### src/rtl/vericlock_pkg.sv
// rtl/vericlock_pkg.sv - shared digit, blink and segment-field definitions for the vericlock display path
package vericlock_pkg;

   // Digit positions in scan order.
   localparam logic [2:0] DIG_SEC_ONES  = 3'd0;
   localparam logic [2:0] DIG_SEC_TENS  = 3'd1;
   localparam logic [2:0] DIG_MIN_ONES  = 3'd2;
   localparam logic [2:0] DIG_MIN_TENS  = 3'd3;
   localparam logic [2:0] DIG_HOUR_ONES = 3'd4;
   localparam logic [2:0] DIG_HOUR_TENS = 3'd5;
   localparam int         NUM_DIGITS    = 6;

   // Field selected for blinking while the clock is being set.
   localparam logic [1:0] BLINK_NONE = 2'd0;
   localparam logic [1:0] BLINK_SEC  = 2'd1;
   localparam logic [1:0] BLINK_MIN  = 2'd2;
   localparam logic [1:0] BLINK_HOUR = 2'd3;

   // Each 14-bit field is {tens, ones}, each half {g,f,e,d,c,b,a}.
   localparam int SEG_W        = 7;
   localparam int SEG_ONES_LSB = 0;
   localparam int SEG_TENS_LSB = 7;
   localparam int FIELD_W      = 14;

   typedef struct packed {
      logic [FIELD_W-1:0] hour;
      logic [FIELD_W-1:0] min;
      logic [FIELD_W-1:0] sec;
   } snapshot_t;

   // Segment pattern for one digit position of a captured frame.
   function automatic logic [SEG_W-1:0] digit_pattern(input snapshot_t s, input logic [2:0] idx);
      logic [SEG_W-1:0] p;
      case (idx)
         DIG_SEC_ONES:  p = s.sec[SEG_ONES_LSB +: SEG_W];
         DIG_SEC_TENS:  p = s.sec[SEG_TENS_LSB +: SEG_W];
         DIG_MIN_ONES:  p = s.min[SEG_ONES_LSB +: SEG_W];
         DIG_MIN_TENS:  p = s.min[SEG_TENS_LSB +: SEG_W];
         DIG_HOUR_ONES: p = s.hour[SEG_ONES_LSB +: SEG_W];
         DIG_HOUR_TENS: p = s.hour[SEG_TENS_LSB +: SEG_W];
         default:       p = '0;
      endcase
      return p;
   endfunction

   // True when the digit belongs to the field chosen by blink_sel.
   function automatic logic in_blink_field(input logic [2:0] idx, input logic [1:0] sel);
      logic r;
      case (sel)
         BLINK_SEC:  r = (idx == DIG_SEC_ONES)  || (idx == DIG_SEC_TENS);
         BLINK_MIN:  r = (idx == DIG_MIN_ONES)  || (idx == DIG_MIN_TENS);
         BLINK_HOUR: r = (idx == DIG_HOUR_ONES) || (idx == DIG_HOUR_TENS);
         default:    r = 1'b0;
      endcase
      return r;
   endfunction

endpackage

### src/rtl/vericlock_tick_div.sv
// rtl/vericlock_tick_div.sv - free-running modulo counter with a wrap pulse
module vericlock_tick_div #(
   parameter int TERMINAL = 10,
   parameter int W        = (TERMINAL > 1) ? $clog2(TERMINAL) : 1
) (
   input  logic         clk_i,
   input  logic         rst_i,
   output logic [W-1:0] cnt_o,
   output logic         wrap_o
);

   if (TERMINAL < 1) begin : g_bad_terminal
      $error("vericlock_tick_div: TERMINAL must be at least 1");
   end

   logic [W-1:0] cnt_q;
   logic [W-1:0] cnt_d;

   assign wrap_o = (cnt_q == W'(TERMINAL - 1));
   assign cnt_o  = cnt_q;

   // Count up, returning to zero on the last cycle of the period.
   always_comb begin
      cnt_d = wrap_o ? '0 : cnt_q + W'(1);
   end

   // Counter state.
   always_ff @(posedge clk_i or posedge rst_i) begin
      if (rst_i) cnt_q <= '0;
      else       cnt_q <= cnt_d;
   end

endmodule

### src/rtl/vericlock_7seg_scan.sv
// rtl/vericlock_7seg_scan.sv - six-digit multiplexed 7-segment scanner with blanking, snapshot and blink
module vericlock_7seg_scan
   import vericlock_pkg::*;
#(
   parameter int CLK_HZ         = 100_000_000,
   parameter int REFRESH_HZ     = 1000,
   parameter int BLANK_CYCLES   = 100,
   parameter int BLINK_HZ       = 2,
   parameter int SEG_ACTIVE_LOW = 1,
   parameter int AN_ACTIVE_LOW  = 1
) (
   input  logic        clk_100MHz,
   input  logic        reset,
   input  logic        enable,
   input  logic [13:0] sec_7seg,
   input  logic [13:0] min_7seg,
   input  logic [13:0] hour_7seg,
   input  logic [1:0]  blink_sel,
   input  logic        dp_en,
   output logic [6:0]  seg,
   output logic        dp,
   output logic [5:0]  an,
   output logic        frame_tick
);

   localparam int DIGIT_CYCLES = CLK_HZ / REFRESH_HZ;
   localparam int BLINK_CYCLES = CLK_HZ / (2 * BLINK_HZ);
   localparam int SLOT_W       = (DIGIT_CYCLES > 1) ? $clog2(DIGIT_CYCLES) : 1;
   localparam int BLINK_W      = (BLINK_CYCLES > 1) ? $clog2(BLINK_CYCLES) : 1;

   // Inactive levels of the pins, so reset and blanking share one definition.
   localparam logic [6:0] SEG_OFF = (SEG_ACTIVE_LOW != 0) ? 7'h7F : 7'h00;
   localparam logic       DP_OFF  = (SEG_ACTIVE_LOW != 0) ? 1'b1 : 1'b0;
   localparam logic [5:0] AN_OFF  = (AN_ACTIVE_LOW != 0)  ? 6'h3F : 6'h00;

   if (DIGIT_CYCLES <= BLANK_CYCLES) begin : g_bad_blank
      $error("vericlock_7seg_scan: DIGIT_CYCLES must exceed BLANK_CYCLES");
   end

   logic [SLOT_W-1:0]  slot_cnt;
   logic               slot_wrap;
   logic [BLINK_W-1:0] blink_cnt_unused;  // only the wrap matters for the phase
   logic               blink_wrap;

   logic [2:0]  dig_q, dig_d;
   logic        phase_q, phase_d;
   snapshot_t   snap_q, snap_d;
   logic [6:0]  seg_q, seg_d;
   logic        dp_q, dp_d;
   logic [5:0]  an_q, an_d;
   logic        frame_tick_q, frame_tick_d;

   logic        frame_start;
   logic        blank;
   logic        suppress;
   logic        lit;
   logic [5:0]  an_lit;
   logic [6:0]  seg_lit;
   logic        dp_lit;

   vericlock_tick_div #(
      .TERMINAL (DIGIT_CYCLES),
      .W        (SLOT_W)
   ) u_slot_div (
      .clk_i  (clk_100MHz),
      .rst_i  (reset),
      .cnt_o  (slot_cnt),
      .wrap_o (slot_wrap)
   );

   vericlock_tick_div #(
      .TERMINAL (BLINK_CYCLES),
      .W        (BLINK_W)
   ) u_blink_div (
      .clk_i  (clk_100MHz),
      .rst_i  (reset),
      .cnt_o  (blink_cnt_unused),
      .wrap_o (blink_wrap)
   );

   // Scan position, blink phase and frame snapshot next-state.
   always_comb begin
      dig_d = dig_q;
      if (slot_wrap) begin
         dig_d = (dig_q == DIG_HOUR_TENS) ? DIG_SEC_ONES : dig_q + 3'd1;
      end
      phase_d     = phase_q ^ blink_wrap;
      frame_start = (slot_cnt == '0) && (dig_q == DIG_SEC_ONES);
      snap_d      = frame_start ? {hour_7seg, min_7seg, sec_7seg} : snap_q;
   end

   // Pin values for the current scan state; the captured frame feeds the segments so a
   // frame-start slot with no blanking still shows the new frame.
   always_comb begin
      blank        = (slot_cnt < SLOT_W'(BLANK_CYCLES));
      suppress     = phase_q && in_blink_field(dig_q, blink_sel);
      lit          = !blank && !suppress;
      an_lit       = (enable && lit) ? (6'(1) << dig_q) : 6'h00;
      seg_lit      = lit ? digit_pattern(snap_d, dig_q) : 7'h00;
      dp_lit       = dp_en && lit && ((dig_q == DIG_MIN_ONES) || (dig_q == DIG_HOUR_ONES));
      an_d         = (AN_ACTIVE_LOW != 0)  ? ~an_lit  : an_lit;
      seg_d        = (SEG_ACTIVE_LOW != 0) ? ~seg_lit : seg_lit;
      dp_d         = (SEG_ACTIVE_LOW != 0) ? ~dp_lit  : dp_lit;
      frame_tick_d = frame_start;
   end

   // Scan state and registered outputs.
   always_ff @(posedge clk_100MHz or posedge reset) begin
      if (reset) begin
         dig_q        <= DIG_SEC_ONES;
         phase_q      <= 1'b0;
         snap_q       <= '0;
         seg_q        <= SEG_OFF;
         dp_q         <= DP_OFF;
         an_q         <= AN_OFF;
         frame_tick_q <= 1'b0;
      end else begin
         dig_q        <= dig_d;
         phase_q      <= phase_d;
         snap_q       <= snap_d;
         seg_q        <= seg_d;
         dp_q         <= dp_d;
         an_q         <= an_d;
         frame_tick_q <= frame_tick_d;
      end
   end

   assign seg        = seg_q;
   assign dp         = dp_q;
   assign an         = an_q;
   assign frame_tick = frame_tick_q;

endmodule

### config.mk
export PLATFORM = asap7
export DESIGN_NAME = vericlock_7seg_scan
export DESIGN_NICKNAME = d
export VERILOG_FILES = /design/src/rtl/vericlock_pkg.sv /design/src/rtl/vericlock_tick_div.sv /design/src/rtl/vericlock_7seg_scan.sv
export SDC_FILE = /design/constraint.sdc
export NUM_CORES = 1
export LEC_CHECK = 0
export ABC_CLOCK_PERIOD_IN_PS = 210
export BUFFER_PORTS_ARGS = -buffer_cell BUFx2_ASAP7_75t_R
export CAP_MARGIN = 20
export CORE_MARGIN = 0.75
export CORE_UTILIZATION = 54
export CORNER = BC
export DETAILED_ROUTE_END_ITERATION = 8
export PLACE_DENSITY_LB_ADDON = 0.05
export SETUP_SLACK_MARGIN = 30.0
export SLEW_MARGIN = 20
export SYNTH_ARGS = -nofsm -noshare
export SYNTH_HDL_FRONTEND = slang
export SYNTH_HIERARCHICAL = 1
export SYNTH_MINIMUM_KEEP_SIZE = 0
export SYNTH_SLANG_ARGS = --single-unit
### constraint.sdc
# times in ps, capacitances in fF
create_clock -name clk_100MHz -period 210 [get_ports clk_100MHz]
set_input_delay 31.5 -clock clk_100MHz [delete_from_list [all_inputs] [get_ports clk_100MHz]]
set_output_delay 31.5 -clock clk_100MHz [all_outputs]
set_load 2 [all_outputs]
; ---- Word level (Yosys, flattened, before mapping)
; Cells that the tools add are included.
[totals]
output_inout_bits = 15
word_cells = 52
register_bits = 103
in_bits = 48
[classes]
shifts = 1
mux = 8
eq_ne = 10
addsub = 3
bitwise_logic = 4
reduce_logical = 14
order_cmp = 1
[ops]
columns = cell, n
row1 = 42-bit 2-to-1 mux, 1
row2 = 7-bit case mux with 6 select lines, 1
row3 = 25-bit by 1-bit adder with 25-bit output (second input constant), 1
row4 = 25-bit equality test (second input constant), 1
row5 = 25-bit 2-to-1 mux, 1
row6 = 17-bit by 1-bit adder with 17-bit output (second input constant), 1
row7 = 17-bit equality test (second input constant), 1
row8 = 17-bit logical NOT, 1
row9 = 17-bit by 7-bit less-than comparator with 1-bit output (second input constant), 1
row10 = 17-bit 2-to-1 mux, 1
row11 = 7-bit 2-to-1 mux, 1
row12 = 7-bit NOT, 1
row13 = 3-bit by 2-bit equality test with 1-bit output (second input constant), 2
row14 = 3-bit equality test (second input constant), 2
row15 = 1-bit logical AND, 6
row16 = 6-bit 2-to-1 mux, 1
row17 = 6-bit NOT, 1
row18 = 1-bit by 3-bit left shift with 6-bit output (first input constant), 1
row19 = 2-bit equality test (second input constant), 2
row20 = 1-bit logical OR, 4
row21 = 3-bit by 1-bit adder with 3-bit output (second input constant), 1
row22 = 3-bit by 1-bit equality test with 1-bit output (second input constant), 1
row23 = 3-bit logical NOT, 1
row24 = 3-bit 2-to-1 mux, 1
row25 = other kinds (5), 6

; ---- Longest topological paths before layout
; Gate-level depths: netlist of the first run.
[depth]
word_depth = 9
mapped_depth = 11
ltp_nobuf = 7

; ---- Modules after synthesis
; Netlist of the first run, hierarchy kept.
[by_module_without_submodules]
columns = module, seq_area_each_um2, cells_per_inst, area_each_um2, n_inst
row1 = vericlock_7seg_scan, 23.124, 282, 43.842, 1
row2 = vericlock_tick_div at u_blink_div, 9.477, 140, 20.222, 1
row3 = vericlock_tick_div at u_slot_div, 6.444, 85, 12.495, 1

; ---- Worst setup path after synthesis of the first run
; Ideal clock, no wire load.
[synth_timing]
kind = reg2reg
startpoint = register dig_q[0]
endpoint = register snap_q[24] (netlist bit)
setup_time_ps = 14.6
n_path_buf = 6
setup_slack_ps = -18.2
period_less_slack_ps = 228.2
arrival_time_ps = 213.6
path_stages_with_launch = 12
required_ps = 195.4
path_cell_list = DFFASRHQNx1 > BUFx6f > AND3x1 > BUFx6f > AND4x1 > BUFx6f > NAND2x2 > BUFx6f > BUFx12f > BUFx6f > NAND2x1 > OA21x2
[synth_lines]
columns = item, line_no
row1 = "start, declared", vericlock_7seg_scan.sv:45  ; logic [2:0] dig_q, dig_d;
row2 = "start signal, assigned", vericlock_7seg_scan.sv:118  ; dig_q <= dig_d;
row3 = "end signal, assigned", vericlock_7seg_scan.sv:120  ; snap_q <= snap_d;
row4 = "end, declared", vericlock_7seg_scan.sv:47  ; snapshot_t snap_q, snap_d;

; ---- Final worst setup path of the first run
[layout_timing]
startpoint = register u_slot_div.cnt_q[11], in the netlist u_slot_div/cnt_o[11]
endpoint = register seg_q[4], in the netlist seg[4]
[layout_via]
elab_chain_len = 6
elab_cells_between_ends = 9
classes_between = 1 x order compare / 3 x mux / 1 x bitwise / 4 x reduce/logical
[layout_lines]
columns = item, line_no
row1 = "start, declared", vericlock_tick_div.sv:16  ; logic [W-1:0] cnt_q;
row2 = "start signal, assigned", vericlock_tick_div.sv:30  ; else cnt_q <= cnt_d;
row3 = "parallel branches: the longest is 4 deep, another holds 17-bit by 7-bit less-than comparator with 1-bit output", n/a
row4 = 7-bit 2-to-1 mux *, vericlock_7seg_scan.sv:99  ; seg_lit = lit ? digit_pattern(snap_d, dig_q) : 7'h00;
row5 = 7-bit NOT *, vericlock_7seg_scan.sv:102  ; seg_d = (SEG_ACTIVE_LOW != 0) ? ~seg_lit : seg_lit;
row6 = net seg_d[4], vericlock_7seg_scan.sv:48  ; logic [6:0] seg_q, seg_d;
row7 = "end signal, assigned", vericlock_7seg_scan.sv:121  ; seg_q <= seg_d;
row8 = "end, declared", vericlock_7seg_scan.sv:48
; Mark *: on every way through the listed nets, which the timed path passes.
; A chain may end at the register's enable or synchronous reset.

==> impl_metrics.yaml, run 1 <==
status:
  status: "complete, but fails checks"
  violations: "setup timing"
die:
  fp.dieH_um: 13.4
  die_area_um2: 179
  num_rows: 43
  pin_count: 63
  core-area_um2: 138
  die_w_um: 13.4
  start_util: 0.553
timing:
  period_minus_slack_ps: 211
  hold_viol_final: 0
  clock-skew-final_ps: 3.58
  max_slew_margin: 0.515
  fmax_ghz: 4.75
  period_share: 1.00
  tns_ps: -0.607
  worstMarginPinSlew_ps: 155
  slew_violations: 0
  finalSetupViolations: 1
  final.setup.worst_slack_ps: -0.607
  rsz0062_at_grt: "yes"
clock_tree:
  clkSlewWorstSetupHoldPaths_ps: 22
  clock-sinks: 103
  cts_made_buffers: 9
  clk_latency_ps: 49
  cts_tree: "done"
  root_buffer: "BUFx4"
  htreeDepth: 3
  clockBufferDepth: 2
routing:
  drt_iter0_drc: 107
  ant_nets: 0
  drc: 0
  wl_per_cell_um: 1.71
  via_per_inst: 6.41
  dr.pass1.iters: 3
  wirelength_um: 1470
  vias: 5500
cells_and_area:
  final_common_cell: "BUFx2"
  antenna_cells: 0
  final_nets: 815
  mostFrequentLayoutCells: "BUFx2, DFFASRHQNx1, TIEHIx1"
  drive_gt1_frac: 0.429
  areaGrowthSynthToFinish_pct: 29.3
  nFillCells: 717
logic_synthesis:
  synthCells: 501
  ys_warn_count: 34
  avgSynthCellArea_um2: 0.152
  syn-cell-area_um2: 76.3
hold_path:
  hp-class: "input pin to asynchronous set/reset pin"
grt:
  grt_use_m4: 0.0217
  grtUsageTotal: 0.104
  grt-ovfl-total: 0
  use_m3: 0.215
  grt_max_degree: 26
  grt_pass1_vias: 5242
  use_m2: 0.245
  grt_pass1_wl_um: 2400
  busiest_layer: "M2"
critical_path:
  arrival_ps: 247
  end_kind: "register"
  crit_type: "register to register"
  start_kind: "register"
  path_max_fanout: 10
  cp.required_ps: 246
placement:
  hpwl_um: 1050
  place.gp.congestion: 0.544
  portBuffers: 62
  post-place-ws_ps: 2.51
pwr:
  leakage_nw: 57.7
  ir_worst_vdd_mv: 5.90
  power_density_mw_per_mm2: 10900
job:
  cap_violations: 0
final timing paths:
path,cells after the start,slack [ps],endpoint,from
setup reg to reg,8,-0.6,seg[4],u_slot_div/cnt_o[11]
setup / recovery,8,-0.6,seg[4],u_slot_div/cnt_o[11]
max in group asynchronous,3,141,seg[5],reset
min in group clk_100MHz,3,5,snap_q[11],sec_7seg[11]
hold / removal,2,2,snap_q[17],reset
hold reg to reg,1,46,u_blink_div/cnt_o[0],u_blink_div/cnt_o[0]
state kept, by name, indices dropped and copies added, names as in the netlist:
register,cells
dp,1
u_blink_div/cnt_o,25
seg,7
an,6
phase_q,1
snap_q,42
frame_tick,1
dig_q,3
u_slot_div/cnt_o,17
stage by stage:
stage / total power [mW] / util / instance area (um^2) / std cells / hold slack (ps)
2_1_floorplan: 0.622 / - / 80.9 / 601 / 34.4
6_report: 1.07 / 0.715 / 98.6 / 858 / 2.28
3_3_place_gp: 0.652 / 0.650 / 89.7 / 775 / 44.4
4_1_cts: 1.07 / 0.700 / 96.6 / 850 / 0.356
3_5_place_dp: 0.653 / 0.650 / 89.7 / 775 / 45.0
5_1_grt: 1.11 / 0.715 / 98.6 / 858 / 0.669
area by class of cell:
class	count	area, um^2	area share
timing repair buffer	178	15.1	0.153
inverter	83	3.72	0.0377
tie	103	4.51	0.0457
clock buffer	14	1.55	0.0157
clock inverter	2	0.160	0.00163
multi-input combinational	289	32.1	0.325
sequential	103	39.0	0.396
tap	86	2.51	0.0254
what timing repair did:
action | in CTS | in global routing
gates resized for setup | 17 | 28
hold buffers | 42 | 0
setup endpoints to repair | 66 | 87
setup buffers | 15 | 7
hold endpoints to repair | 42 | 0
gates cloned | 2 | 1
pin swaps | 31 | 25
where the power goes:
| group | internal, mW | switching, mW |
|---|---|---|
| registers | 0.532 | 0.0107 |
| clock network | 0.180 | 0.234 |
| logic | 0.0578 | 0.0591 |
routing by layer:
metal / wire (um) / up-vias
M4: 126 / 44
M6: 0 / 0
M1: - / 2088
M7: 0 / -
M3: 751 / 306
M5: 34 / 0
M2: 554 / 3062
worst max-delay path, cell delays in order, from the launching register on:
cell and delay [ps]:
DFFASRHQNx1 47, INVx1 13, OR4x1 16, NOR3x1 23, BUFx6f 23, AO21x1 18, OA211x2 27, AOI221x1 11
AO21x2 16
Power figures use the tool's default switching activity.
==> run 2: changes to the inputs <==
--- a/config.mk
+++ b/config.mk
@@ -14,6 +14,7 @@
 export DETAILED_ROUTE_END_ITERATION = 8
 export PLACE_DENSITY_LB_ADDON = 0.05
 export SETUP_SLACK_MARGIN = 30.0
+export SKIP_LAST_GASP = 1
 export SLEW_MARGIN = 20
 export SYNTH_ARGS = -nofsm -noshare
 export SYNTH_HDL_FRONTEND = slang
==> run 2 against run 1 <==
Compared with the run above:
- the run still ends with setup timing unresolved
- global-route usage unchanged
- combinational power about the same
- maximum frequency decreased by 0.40%
- non-clock buffer count unchanged
- sequential power about the same
- final area decreased by 0.77%
- register-to-register slack about the same
- final cell count unchanged
- worst hold slack got worse by 0.21 ps
- sequential share of layout area increased by 0.31 points
- clock-buffer cell count unchanged
- critical path depth unchanged
- highest routed layer unchanged
==> impl_metrics.yaml, run 2 (synthesized netlist as in run 1, its figures left out) <==
timing:
  finalSetupViolations: 2
  rsz0062_at_grt: "yes"
  worstMarginPinSlew_ps: 155
  fmax_ghz: 4.73
  period_share: 1.01
  slew_violations: 0
  hold_viol_final: 0
  max_slew_margin: 0.517
  tns_ps: -1.46
  clock-skew-final_ps: 3.58
  final.setup.worst_slack_ps: -1.45
  period_minus_slack_ps: 211
cells_and_area:
  final_cells: 858
  final_nets: 815
  antenna_cells: 0
  areaGrowthSynthToFinish_pct: 28.3
  largest_register_ff_count: 42
  regMostFlops: "snap_q"
  drive_gt1_frac: 0.415
  mostFrequentLayoutCells: "BUFx2, DFFASRHQNx1, TIEHIx1"
  final_common_cell: "BUFx2"
critical_path:
  r2r-start: "u_slot_div/cnt_o[11]"
  cp.required_ps: 246
  r2r_end: "seg[4]"
  ff2ff_setup_slack_ps: -1
  end_kind: "register"
  path_max_fanout: 10
  r2r_cells: 8
  arrival_ps: 247
  crit_type: "register to register"
  startpoint: "u_slot_div/cnt_o[11]"
  worstSetupEndpoint: "seg[4]"
  start_kind: "register"
die:
  num_rows: 43
  pin_count: 63
  start_util: 0.553
  die_w_um: 13.4
  fp.dieH_um: 13.4
  core-area_um2: 138
  die_area_um2: 179
grt:
  grt_max_degree: 26
  grtUsageTotal: 0.104
  grt-ovfl-total: 0
  grt_pass1_wl_um: 2400
  grt_pass1_vias: 5242
clock_tree:
  cts_tree: "done"
  clkSlewWorstSetupHoldPaths_ps: 22
  clock-sinks: 103
  htreeDepth: 3
  clk_latency_ps: 49
  root_buffer: "BUFx4"
  clockBufferDepth: 2
  cts_made_buffers: 9
placement:
  dp.cells: 775
  place.gp.congestion: 0.544
  portBuffers: 62
  hpwl_um: 1050
  post-place-ws_ps: 2.51
hold_path:
  hp-class: "input pin to asynchronous set/reset pin"
routing:
  ant_nets: 0
  dr.pass1.iters: 3
  wirelength_um: 1460
  drc: 0
  dr_wl_m3_um: 754
  wl_per_cell_um: 1.71
  drt_iter0_drc: 94
  via_per_inst: 6.41
  dr.max_layer_used: "M5"
  wl_m2_um: 544
  wl_m4_um: 132
  vias: 5499
status:
  status: "complete, but fails checks"
  violations: "setup timing"
pwr:
  leakage_nw: 56.7
  power_density_mw_per_mm2: 10900
  ir_worst_vdd_mv: 5.85
job:
  cap_violations: 0
[run 2: cell types whose count changed in the layout (fill, tap and decap cells not counted)]
cell,before,now
NAND2x1,23,30
NAND2x2,10,3
NOR2x1,10,14
NOR2x2,5,1
BUFx3,57,59
AND2x4,3,4
AND2x6,1,0
BUFx4f,2,1
BUFx6f,13,12
[run 2: how the worst min path moves through the flow]
| stage | startpoint | to | slack, ps | cells after the start |
|---|---|---|---|---|
| 3_3_place_gp | u_blink_div/cnt_o[0] | u_blink_div/cnt_o[0] | 44 | 1 |
| 2_1_floorplan | sec_7seg[11] | snap_q[11] | 34 | 1 |
| 3_5_place_dp | u_blink_div/cnt_o[0] | u_blink_div/cnt_o[0] | 45 | 1 |
| 4_1_cts | reset | snap_q[39] | 0.4 | 2 |
| 5_1_grt | reset | snap_q[39] | 0.7 | 2 |
| 6_report | reset | snap_q[17] | 2 | 2 |
[run 2: through the flow]
stage | utilization | area [um^2] | hold WS [ps] | total power [mW]
after CTS | 0.700 | 96.6 | 0.356 | 1.07
final | 0.710 | 97.9 | 2.07 | 1.07
after global routing | 0.710 | 97.9 | 0.669 | 1.10
after floorplan | - | 80.9 | 34.4 | 0.622
after global placement | 0.650 | 89.7 | 44.4 | 0.652
after detailed placement | 0.650 | 89.7 | 45.0 | 0.653
[run 2: area by class of cell]
cell class	instances	area, um^2
fillers	717	40.1
flip-flops and latches	103	39.0
multi-input cells	289	31.4
repair buffers	178	15.0
tie cells	103	4.51
inverters	83	3.72
well taps	86	2.51
clock buffers	14	1.55
clock inverters	2	0.160
[run 2: metal layers]
metal	vias up	global-route usage
M7	-	0
M6	0	0
M5	0	0.0272
M4	46	0.0217
M3	311	0.215
M2	3054	0.245
M1	2088	-
[run 2: worst max-delay path, cell delays in order (launching register included)]
cell and delay, ps:
DFFASRHQNx1 47, INVx1 13, OR4x1 16, NOR3x1 23, BUFx6f 23, AO21x1 19
OA211x2 27, AOI221x1 11, AO21x2 16
[run 2: power by group]
part	switching, mW	internal (mW)
logic	0.0590	0.0564
registers	0.00914	0.532
clock network	0.233	0.180
[run 2: repair_timing]
item,CTS,global route
cloned,2,1
setup buffers,15,7
gates resized for setup,17,14
pin swaps,31,12
hold endpoints to repair,42,0
endpoints found under the setup margin,66,87
hold buffers,42,0
==> run 3: changes to the inputs <==
--- a/config.mk
+++ b/config.mk
@@ -13,6 +13,7 @@
 export CORNER = BC
 export DETAILED_ROUTE_END_ITERATION = 8
 export PLACE_DENSITY_LB_ADDON = 0.05
+export REMOVE_ABC_BUFFERS = 1
 export SETUP_SLACK_MARGIN = 30.0
 export SKIP_LAST_GASP = 1
 export SLEW_MARGIN = 20
==> run 3 against run 2 <==
Compared with the run above:
- setup slack better by 4.1 ps
- non-clock buffer count is 24 higher
- clock skew is 1.8 ps higher
- combinational power is 3% higher
- clock-buffer cell count is 4 lower
- final area is 3.5% higher
- largest power group unchanged
- sequential power hardly changed
- critical endpoint unchanged
- the run now ends clean
- critical path depth stayed put
- worst hold slack better by 0.67 ps
- total power hardly changed
==> impl_metrics.yaml, run 3 (synthesized netlist as in run 1, its figures left out) <==
critical_path:
  worstPathCellList: "INVx1, NOR3x1, AND4x2, NAND2x2, BUFx6f, OA211x2, AOI221x1, AO21x2"
  r2r_cells: 8
  end_kind: "register"
  cpPeakStageDelay_ps: 47
  path_max_fanout: 7
  arrival_ps: 245
  cp.required_ps: 247
  slowest_stage: "DFFASRHQNx1"
  crit_type: "register to register"
  start_kind: "register"
timing:
  hold_viol_final: 0
  period_minus_slack_ps: 207
  clock-skew-final_ps: 5.34
  slew_violations: 0
  rsz0062_at_grt: "yes"
  fmax_ghz: 4.82
  worstMarginPinSlew_ps: 155
  final.setup.worst_slack_ps: 2.66
  max_slew_margin: 0.516
  hold_slack_ps: 2.75
  finalSetupViolations: 0
  period_share: 0.987
pwr:
  clockPowerShare: 0.383
  power_frac_comb: 0.111
  sw_frac_of_total: 0.322
  p_switching_mw: 0.345
  power_mw: 1.07
  ir_worst_vdd_mv: 5.69
  leakage_nw: 61.5
  power_frac_seq: 0.506
  intPower_mw: 0.724
  power_density_mw_per_mm2: 10600
routing:
  wirelength_um: 1530
  wl_m4_um: 161
  via_per_inst: 6.45
  wl_per_cell_um: 1.73
  ant_nets: 0
  vias: 5698
  dr_wl_m3_um: 777
  drt_iter0_drc: 94
  drc: 0
  dr.pass1.iters: 2
  wl_m2_um: 553
cells_and_area:
  mostFrequentLayoutCells: "BUFx2, DFFASRHQNx1, TIEHIx1"
  antenna_cells: 0
  regMostFlops: "snap_q"
  areaGrowthSynthToFinish_pct: 32.7
  utilization: 0.734
  largest_register_ff_count: 42
  final_nets: 840
  drive_gt1_frac: 0.442
  fin_area_um2: 101
  final_common_cell: "BUFx2"
placement:
  dpl_cell_area_um2: 90.0
  post-place-ws_ps: 5.71
  hpwl_um: 1050
  portBuffers: 62
  place.gp.congestion: 0.566
die:
  start_util: 0.553
  die_w_um: 13.4
  pin_count: 63
  fp.dieH_um: 13.4
  die_area_um2: 179
  core-area_um2: 138
  num_rows: 43
grt:
  grt_max_degree: 26
  grtUsageTotal: 0.106
  grt_pass1_vias: 5242
  grt-ovfl-total: 0
  grt_pass1_wl_um: 2450
clock_tree:
  clock-sinks: 103
  clk_latency_ps: 52
  htreeDepth: 3
  root_buffer: "BUFx4"
  clkSlewWorstSetupHoldPaths_ps: 26
  cts_tree: "done"
  cts_made_buffers: 9
  clockBufferDepth: 2
job:
  cap_violations: 0
hold_path:
  min_path_cells: 3
  hp-class: "input pin to register"
status:
  status: "complete, no violations"
-- run 3: final timing paths --
check,start,slack [ps],to
min reg2reg,snap_q[28],49,snap_q[28]
max,u_slot_div/cnt_o[4],3,seg[4]
min,hour_7seg[3],3,snap_q[31]
min in group asynchronous,reset,9,snap_q[29]
max reg2reg,u_slot_div/cnt_o[4],3,seg[4]
max in group asynchronous,reset,134,seg[3]
-- run 3: area by class of cell --
cell class	instances	area (um^2)
tap	86	2.51
clock buffer	10	0.991
inverter	83	3.76
sequential	103	39.0
clock inverter	6	1.05
fill	687	36.7
timing repair buffer	202	17.6
multi-input combinational	290	31.8
tie	103	4.51
-- run 3: power by group through the flow --
stage	Combinational (mW)	Sequential, mW	Clock [mW]
floorplan	0.0667	0.556	0
global placement	0.0957	0.556	0
detailed placement	0.0966	0.556	0
CTS	0.115	0.540	0.413
global route	0.126	0.541	0.431
finish	0.119	0.541	0.410
-- run 3: through the flow --
stage               std cells  setup TNS (ps)
finish                    883               0
floorplan                 578           -4162
global route              883           -3.19
global placement          780               0
detailed placement        780               0
CTS                       859               0
-- run 3: per-layer routing --
metal  part of all wire  global-route usage  up-vias
M3                 0.51               0.213      349
M2                 0.36               0.247     3163
M7                    0                   0        -
M5                0.022              0.0216        0
M1                    -                   -     2140
M6                    0                   0        0
M4                 0.11              0.0363       46
-- run 3: timing repair --
action / CTS / global route
pin swaps: 32 / 28
gates cloned: 2 / 3
setup endpoints to repair: 66 / 79
hold buffers: 43 / 6
resized for setup: 21 / 33
setup buffers: 18 / 15
endpoints found under the hold margin: 52 / 6
-- run 3: worst max-delay path: cells and delay by family (launching register included) --
family | cells | cell delay [ps]
and+or+nand+nor | 3 | 60
AOI/OAI and AO/OA | 3 | 52
DFF | 1 | 47
buffers and inverters | 2 | 31
